**config.mk**
```make
export PLATFORM = asap7
export DESIGN_NAME = bus_arbiter_flat
export DESIGN_NICKNAME = d
export VERILOG_FILES = /design/src/rtl/bus_arbiter_if.sv /design/src/rtl/bus_arbiter.sv /design/src/flat_wrapper.sv
export SDC_FILE = /design/constraint.sdc
export NUM_CORES = 1
export LEC_CHECK = 0
export BUFFER_PORTS_ARGS = -buffer_cell BUFx2_ASAP7_75t_R
export CORE_MARGIN = 2.5
export CORE_UTILIZATION = 39
export CORNER = WC
export CTS_BUF_LIST = BUFx4_ASAP7_75t_R BUFx8_ASAP7_75t_R BUFx16f_ASAP7_75t_R
export CTS_CLUSTER_DIAMETER = 30
export DETAILED_ROUTE_END_ITERATION = 6
export PLACE_DENSITY = 0.58
export SETUP_SLACK_MARGIN = 20.0
export SKIP_CTS_REPAIR_TIMING = 1
export SLEW_MARGIN = 40
export SYNTH_ARGS = -nofsm -noshare
export SYNTH_HDL_FRONTEND = slang
export SYNTH_SLANG_ARGS = --single-unit
export TNS_END_PERCENT = 1
```
**constraint.sdc**
```tcl
# times in ps, capacitances in fF
create_clock -name BUS_CLK -period 1146 [get_ports BUS_CLK]
set_input_delay 171.9 -clock BUS_CLK [delete_from_list [all_inputs] [get_ports BUS_CLK]]
set_output_delay 171.9 -clock BUS_CLK [all_outputs]
set_load 1 [all_outputs]
```
**src/rtl/bus_arbiter_if.sv**
```systemverilog
// Shared-bus arbitration signals: requests and freeze control from the bus
// controllers, grant/ownership/watchdog status back from the arbiter.
interface bus_arbiter_if #(
  parameter int N_REQ = 6
);
  logic [N_REQ-1:0] BR;
  logic             ARB_EN;
  logic [N_REQ-1:0] BG;
  logic [2:0]       OWNER;
  logic             OWNER_VALID;
  logic             TIMEOUT;
  logic [2:0]       TO_ID;

  modport master (
    output BR, ARB_EN,
    input  BG, OWNER, OWNER_VALID, TIMEOUT, TO_ID
  );

  modport slave (
    input  BR, ARB_EN,
    output BG, OWNER, OWNER_VALID, TIMEOUT, TO_ID
  );
endinterface

```
**src/rtl/bus_arbiter.sv**
```systemverilog
// Round-robin bus arbiter: one-hot registered grant held until release,
// one dead turnaround cycle between tenures, tenure watchdog with revoke.
module bus_arbiter #(
  parameter int N_REQ    = 6,
  parameter int MAX_HOLD = 64,
  parameter int HOLD_W   = 8
) (
  input logic         BUS_CLK,
  input logic         RST,
  bus_arbiter_if.slave bus
);

  localparam logic [1:0] ST_IDLE = 2'd0;
  localparam logic [1:0] ST_OWN  = 2'd1;
  localparam logic [1:0] ST_TURN = 2'd2;

  localparam logic [2:0]        LAST_RST  = 3'(N_REQ - 1);
  localparam bit                WDOG_EN   = (MAX_HOLD != 0);
  localparam logic [HOLD_W-1:0] HOLD_LAST = WDOG_EN ? HOLD_W'(MAX_HOLD - 1) : '0;

  logic [1:0]        state_reg, state_next;
  logic [N_REQ-1:0]  bg_reg, bg_next;
  logic [2:0]        owner_reg, owner_next;
  logic              valid_reg, valid_next;
  logic              timeout_reg, timeout_next;
  logic [2:0]        to_id_reg, to_id_next;
  logic [2:0]        last_reg, last_next;
  logic [HOLD_W-1:0] cnt_reg, cnt_next;

  // Candidate gi is the requester at offset gi+1 after the last grantee.
  logic [2:0]       cand_id [N_REQ];
  logic [N_REQ-1:0] cand_hit;

  generate
    for (genvar gi = 0; gi < N_REQ; gi++) begin : g_cand
      logic [3:0] sum;
      assign sum          = {1'b0, last_reg} + 4'(gi + 1);
      assign cand_id[gi]  = (sum >= 4'(N_REQ)) ? 3'(sum - 4'(N_REQ)) : sum[2:0];
      assign cand_hit[gi] = bus.BR[cand_id[gi]];
    end
  endgenerate

  logic [2:0] win_id;
  always_comb begin
    win_id = cand_id[0];
    for (int i = N_REQ - 1; i >= 0; i--) begin
      if (cand_hit[i]) win_id = cand_id[i];
    end
  end

  logic grant_ok;
  logic owner_req;
  assign grant_ok  = bus.ARB_EN && (|bus.BR);
  assign owner_req = bus.BR[owner_reg];

  always_comb begin
    state_next   = state_reg;
    bg_next      = bg_reg;
    owner_next   = owner_reg;
    valid_next   = valid_reg;
    timeout_next = 1'b0;
    to_id_next   = to_id_reg;
    last_next    = last_reg;
    cnt_next     = cnt_reg;
    case (state_reg)
      ST_OWN: begin
        if (cnt_reg != '1) cnt_next = cnt_reg + HOLD_W'(1);
        // A release on the expiry edge takes precedence over the revoke.
        if (!owner_req) begin
          bg_next    = '0;
          valid_next = 1'b0;
          state_next = ST_TURN;
        end else if (WDOG_EN && (cnt_reg == HOLD_LAST)) begin
          bg_next      = '0;
          valid_next   = 1'b0;
          timeout_next = 1'b1;
          to_id_next   = owner_reg;
          state_next   = ST_TURN;
        end
      end
      default: begin
        if (grant_ok) begin
          bg_next    = N_REQ'(1) << win_id;
          owner_next = win_id;
          valid_next = 1'b1;
          last_next  = win_id;
          cnt_next   = '0;
          state_next = ST_OWN;
        end else begin
          state_next = ST_IDLE;
        end
      end
    endcase
  end

  always_ff @(posedge BUS_CLK or negedge RST) begin
    if (!RST) begin
      state_reg   <= ST_IDLE;
      bg_reg      <= '0;
      owner_reg   <= '0;
      valid_reg   <= 1'b0;
      timeout_reg <= 1'b0;
      to_id_reg   <= '0;
      last_reg    <= LAST_RST;
      cnt_reg     <= '0;
    end else begin
      state_reg   <= state_next;
      bg_reg      <= bg_next;
      owner_reg   <= owner_next;
      valid_reg   <= valid_next;
      timeout_reg <= timeout_next;
      to_id_reg   <= to_id_next;
      last_reg    <= last_next;
      cnt_reg     <= cnt_next;
    end
  end

  assign bus.BG          = bg_reg;
  assign bus.OWNER       = owner_reg;
  assign bus.OWNER_VALID = valid_reg;
  assign bus.TIMEOUT     = timeout_reg;
  assign bus.TO_ID       = to_id_reg;

endmodule

```
**src/flat_wrapper.sv**
```systemverilog
// flat-port wrapper written by rule: the top's interface ports become plain ports
module bus_arbiter_flat 
#(
  parameter int N_REQ    = 6,
  parameter int MAX_HOLD = 64,
  parameter int HOLD_W   = 8
)
  (BUS_CLK, RST, bus_BR, bus_ARB_EN, bus_BG, bus_OWNER, bus_OWNER_VALID, bus_TIMEOUT, bus_TO_ID);
  bus_arbiter_if #(.N_REQ(N_REQ)) bus_i ();
  input logic BUS_CLK;
  input logic RST;
  input wire logic [$bits(bus_i.BR)-1:0] bus_BR;
  input wire logic [$bits(bus_i.ARB_EN)-1:0] bus_ARB_EN;
  output wire logic [$bits(bus_i.BG)-1:0] bus_BG;
  output wire logic [$bits(bus_i.OWNER)-1:0] bus_OWNER;
  output wire logic [$bits(bus_i.OWNER_VALID)-1:0] bus_OWNER_VALID;
  output wire logic [$bits(bus_i.TIMEOUT)-1:0] bus_TIMEOUT;
  output wire logic [$bits(bus_i.TO_ID)-1:0] bus_TO_ID;
  assign bus_i.BR = bus_BR;
  assign bus_i.ARB_EN = bus_ARB_EN;
  assign bus_BG = bus_i.BG;
  assign bus_OWNER = bus_i.OWNER;
  assign bus_OWNER_VALID = bus_i.OWNER_VALID;
  assign bus_TIMEOUT = bus_i.TIMEOUT;
  assign bus_TO_ID = bus_i.TO_ID;
  bus_arbiter #(.N_REQ(N_REQ), .MAX_HOLD(MAX_HOLD), .HOLD_W(HOLD_W)) u_core (.BUS_CLK(BUS_CLK), .RST(RST), .bus(bus_i));
endmodule
```
==> results of run 1 <==
## power breakdown
part / leakage (nW) / switching [mW] / internal (mW)
Combinational: 252 / 0.0590 / 0.0531
Clock: 4.95 / 0.00596 / 0.00374
Sequential: 53.4 / 0.00609 / 0.0252
## per-layer routing
layer  vias up  wire (µm)  global-route usage, %
M5           0         13                  0.840
M1         848          -                      -
M4          16         54                   1.07
M7           -          0                      0
M3         120        287                   7.27
M6           0          0                      0
M2        1201        258                   9.46
## cell usage after synthesis, types with 2 or more instances
library cell	number	area [µm²]
OR2x2	6	0.525
AND3x1	5	0.437
AOI21x1	10	1.17
OA21x2	21	2.14
DFFASRHQNx1	26	9.86
OA22x2	2	0.292
AND2x2	14	1.22
OR3x1	12	1.05
NAND2x1	14	1.22
OA211x2	11	1.28
AO32x1	10	1.17
BUFx3	6	0.525
OR4x1	7	0.714
INVx2	3	0.175
BUFx2	8	0.583
XNOR2x1	3	0.525
OAI21x1	13	1.52
BUFx6f	5	0.729
OAI22x1	2	0.292
AO21x1	13	1.14
NOR2x1	8	0.700
INVx1	24	1.05
## worst max path at each step
stage                                   end  slack [ps]
2_1_floorplan  u_core.bus.BG[1]$_DFFE_PN0P_         544
3_3_place_gp   u_core.bus.BG[2]$_DFFE_PN0P_         497
3_5_place_dp   u_core.bus.BG[1]$_DFFE_PN0P_         491
4_1_cts        u_core.bus.BG[1]$_DFFE_PN0P_         490
5_1_grt        u_core.bus.BG[1]$_DFFE_PN0P_         538
6_report       u_core.bus.BG[1]$_DFFE_PN0P_         561
## cell type report
cell class              instances  area (µm²)
fillers                       421        39.4
multi-input cells             157        16.3
flip-flops and latches         26        9.86
repair buffers                 28        2.22
well taps                      62        1.81
inverters                      27        1.22
tie cells                      26        1.14
clock buffers                   3       0.306
## cells by family (layout without fill, tap and decap cells)
kind of cell | count (synthesis) | count (layout) | synth area share [%]
compound gates | 86 | 86 | 32.8
xor+xnor | 4 | 4 | 2.33
fa+ha+maj | 1 | 1 | 0.446
buf+inv | 47 | 58 | 10.8
flops | 26 | 26 | 33.5
other cells | 1 | 26 | 0.149
simple gates | 66 | 66 | 20.0
## per-stage QoR
stage / utilization [%] / instances
after floorplan: - / 256
after global placement: 44.4 / 322
after detailed placement: 44.4 / 322
after CTS: 44.8 / 325
after global routing: 45.5 / 329
final: 45.5 / 329
==> key figures, run 1 <==
Clock network
  • Root Buffer: BUFx4
  • Total clock buffers created by CTS: 3
  • CTS sink cnt: 26
  • Clock transition at path regs: 39 ps
  • Max Buffers Root-to-Sink: 2
  • TritonCTS clock tree: built
  • H-Tree Depth: 1
  • Worst skew pair latency: 77 ps

Floorplan
  • Initial Util: 40.7%
  • Die area: 187 µm²
  • I/O Pins: 23
  • DIE WIDTH: 13.7 µm
  • Core Box Area: 72.3 µm²
  • Cell row count: 31
  • Die Ht: 13.7 µm

Worst setup path
  • Worst path required time: 1201 ps
  • Worst R2R Setup Slack: 561 ps
  • Worst reg2reg path startpoint: u_core.last_reg[2]$_DFFE_PN1P_
  • Reg-to-Reg End: u_core.bus.BG[1]$_DFFE_PN0P_
  • Slowest stage delay, CP: 143 ps
  • CP Cell Sequence: INVx2, OA211x2, OR2x2, OA21x2, OR4x1, AOI21x1, XNOR2x1, AO32x1
  • CP Depth: 8
  • Worst setup SP type: flop
  • CP Launch Point: u_core.last_reg[2]$_DFFE_PN1P_
  • Worst-path fanout max: 14
  • WP data arrival: 640 ps
  • Slowest cell on crit path: DFFASRHQNx1
  • WP buf/inv: 1
  • Crit. End Element: flop
  • Critical path class: reg2reg
  • Reg2Reg Depth: 8
  • CP top delay family: compound AO/OA/AOI/OAI gates

STA
  • Fin crit share: 51.1%
  • Setup ws final: 561 ps
  • Rel. slew slack: 59.1%
  • Crit path time final: 585 ps
  • Hold Fails Final Rpt: 0
  • Hold slack: 83.6 ps
  • Clock skew: 4.07 ps
  • Final setup vio count: 0
  • Actual slew at the worst max-slew pin: 131 ps
  • Achievable clock frequency: 1.71 GHz
  • Setup TNS: 0 ps
  • RSZ-0062 raised after global routing: no
  • Final slew viol count: 0

Run
  • Maxcap violations: 0

Global route
  • Largest net degree at the start of global routing: 27
  • All-Layer GR Usage: 3.85%
  • Vias in the first global route: 1915
  • Remaining global-route overflow: 0
  • First-pass GRT wire length: 979 µm

Detailed routing
  • Final WL: 614 µm
  • Post-route antenna net violation count: 0
  • TritonRoute pass-1 iters: 3
  • Vias: 2185
  • Via density: 6.64
  • DRC Markers: 0
  • Average routed wire per standard cell: 1.87 µm
  • Initial DRC count: 93

Placement
  • Port Buffer Count: 22
  • Detailed placement HPWL: 469 µm
  • GP Congestion: 0.610
  • Pre-CTS WS: 491 ps
  • Placed Area: 32.1 µm²

Pwr
  • Power Total: 0.153 mW
  • Maximum VDD drop: 954 µV
  • Leak Pwr: 311 nW
  • Pwr Density: 4660 nW/µm²

Finish
  • Commonest cells after routing, fill and taps aside: 26 x DFFASRHQNx1, 26 x TIEHIx1, 24 x INVx1, 24 x BUFx2, 21 x OA21x2
  • Finished Cell Area: 32.9 µm²
  • Max reg flops: 8
  • Number of inserted diodes: 0
  • Final #Nets: 278
  • Layout area overhead: 11.8%
  • Fraction of final layout cells with drive strength greater than 1: 33.7%

Synth
  • Seq cells post-synth: 26
  • Mapped Cells: 231
  • Post-synth cell types: 30
  • Mapped Area: 29.4 µm²
  • Synth Area per Inst: 0.127 µm²
  • Sequential area share after synthesis: 33.5%
  • Async SR Flop Fraction: 100%
  • Synth warnings: 1
  • Most used DFF post-synth: DFFASRHQNx1

Min path
  • Worst hold-check path type: in2async

Status
  • Status: complete, no violations
(Power assumes the default switching activity.)
==> inputs of run 2 (changes only) <==
==> constraint.sdc (replaced) <==
# times in ps, capacitances in fF
create_clock -name BUS_CLK -period 588 [get_ports BUS_CLK]
set_input_delay 88.2 -clock BUS_CLK [delete_from_list [all_inputs] [get_ports BUS_CLK]]
set_output_delay 88.2 -clock BUS_CLK [all_outputs]
set_load 1 [all_outputs]
==> run 2 against run 1 <==
  * Clock skew grew 0.16 ps
  * Combinational power is 99% higher
  * Worst setup slack lost 530 ps
  * First-iteration DRC count fell by 14%
  * Sequential share of layout area down 0.53 points
  * Final cell count up 1.8%
  * Non-clock buffer count rose by 5
  * Power grew 100%
  * Die area is the same
  * Via count up 4.0%
  * Critical path type unchanged
==> key figures, run 2 (synthesis results as in run 1) <==
Pwr
  • Pwr Density: 9150 nW/µm²
  • Maximum VDD drop: 2360 µV
  • Leak Pwr: 320 nW
  • Power Total: 0.307 mW

Worst setup path
  • Worst R2R Setup Slack: 34 ps
  • Worst reg2reg path startpoint: u_core.last_reg[1]$_DFFE_PN0P_
  • Worst-path fanout max: 11
  • Reg2Reg Depth: 9
  • Worst setup SP type: flop
  • Worst path required time: 643 ps
  • WP data arrival: 609 ps
  • Reg-to-Reg End: u_core.bus.BG[5]$_DFFE_PN0P_
  • Critical path class: reg2reg
  • Crit. End Element: flop

STA
  • Achievable clock frequency: 1.81 GHz
  • Hold Fails Final Rpt: 0
  • Final setup vio count: 0
  • Rel. slew slack: 60.2%
  • Final slew viol count: 0
  • Setup TNS: 0 ps
  • Fin crit share: 94.2%
  • Clock skew: 4.23 ps
  • RSZ-0062 raised after global routing: yes
  • Actual slew at the worst max-slew pin: 127 ps
  • Crit path time final: 554 ps

Detailed routing
  • DRC Markers: 0
  • Initial DRC count: 80
  • Routed length on M3: 304 µm
  • Vias: 2272
  • TritonRoute pass-1 iters: 4
  • Routed wl M4: 57 µm
  • Average routed wire per standard cell: 1.87 µm
  • M2 wire length: 253 µm
  • Final WL: 628 µm
  • Post-route antenna net violation count: 0
  • Via density: 6.78

Floorplan
  • I/O Pins: 23
  • Die Ht: 13.7 µm
  • Initial Util: 40.7%
  • Core Box Area: 72.3 µm²
  • Die area: 187 µm²
  • DIE WIDTH: 13.7 µm
  • Cell row count: 31

Global route
  • Largest net degree at the start of global routing: 23
  • Remaining global-route overflow: 0
  • All-Layer GR Usage: 3.97%
  • First-pass GRT wire length: 996 µm
  • Vias in the first global route: 2023

Run
  • Maxcap violations: 0

Clock network
  • Root Buffer: BUFx4
  • H-Tree Depth: 1
  • TritonCTS clock tree: built
  • Max Buffers Root-to-Sink: 2
  • Clock transition at path regs: 41 ps
  • Worst skew pair latency: 78 ps
  • CTS sink cnt: 26
  • Total clock buffers created by CTS: 3

Finish
  • Max reg flops: 8
  • Most common cell after layout, fill and taps aside: BUFx2
  • Layout area overhead: 13.9%
  • Commonest cells after routing, fill and taps aside: 29 x BUFx2, 26 x DFFASRHQNx1, 26 x TIEHIx1, 24 x INVx1, 21 x OA21x2
  • Final #Nets: 283
  • Number of inserted diodes: 0
  • Final Non-Filler Cells: 335
  • Fraction of final layout cells with drive strength greater than 1: 35.2%

Placement
  • Port Buffer Count: 22
  • Detailed placement HPWL: 492 µm
  • GP Congestion: 0.591
  • Placed insts: 329

Min path
  • Worst hold-check path type: in2async

Status
  • Status: complete, no violations
-- run 2: cell types whose count changed in the layout (fill, tap and decap cells not counted), sizes merged --
| cell | delta |
|---|---|
| BUF | +6 |
-- run 2: critical path: stages, from the launching register on --
cell and delay (ps):
DFFASRHQNx1 120, BUFx3 59, XNOR2x1 44, AND2x2 38
OR4x1 62, OA211x2 72, OAI21x1 20, AOI21x1 28
XNOR2x1 37, AO32x1 46
-- run 2: metrics by stage --
stage	cell area, µm²	setup WS (ps)	hold slack [ps]	util, %
final	33.5	34.3	25.8	46.3
after global routing	33.5	18.8	23.0	46.3
after CTS	33.3	37.4	2.44	46.1
after detailed placement	32.9	37.6	85.0	45.4
after global placement	32.6	40.7	85.2	45.0
after floorplan	30.5	65.6	45.4	-
-- run 2: report_power, final --
group,internal [mW],leakage (nW),switching (mW)
sequential,0.0490,53.4,0.0101
clock,0.0117,8.25,0.0124
combinational,0.106,258,0.117
-- run 2: area by class of cell --
type | instances | area [µm²]
Fill cell | 422 | 38.8
Multi-Input combinational cell | 157 | 16.3
Sequential cell | 26 | 9.86
Timing Repair Buffer | 33 | 2.64
Tap cell | 62 | 1.81
Inverter | 27 | 1.22
Tie cell | 26 | 1.14
Clock buffer | 4 | 0.481
-- run 2: worst max-delay path by stage --
stage	from	to	slack, ps	depth (start not counted)
finish	u_core.last_reg[1]$_DFFE_PN0P_	u_core.bus.BG[5]$_DFFE_PN0P_	34	9
global placement	u_core.last_reg[0]$_DFFE_PN1P_	u_core.bus.BG[1]$_DFFE_PN0P_	41	10
floorplan	u_core.last_reg[0]$_DFFE_PN1P_	u_core.bus.BG[0]$_DFFE_PN0P_	66	11
detailed placement	u_core.last_reg[0]$_DFFE_PN1P_	u_core.bus.BG[2]$_DFFE_PN0P_	38	9
CTS	u_core.last_reg[0]$_DFFE_PN1P_	u_core.bus.BG[2]$_DFFE_PN0P_	37	9
global route	u_core.last_reg[1]$_DFFE_PN0P_	u_core.bus.BG[5]$_DFFE_PN0P_	19	9
-- run 2: metal layers --
metal / GRT usage [%] / vias to the layer above / share of wire [%]
M1: - / 855 / -
M2: 9.17 / 1275 / 40
M3: 7.82 / 121 / 48
M4: 1.22 / 21 / 9.1
M5: 0.987 / 0 / 2.1
M6: 0 / 0 / 0
M7: 0 / - / 0
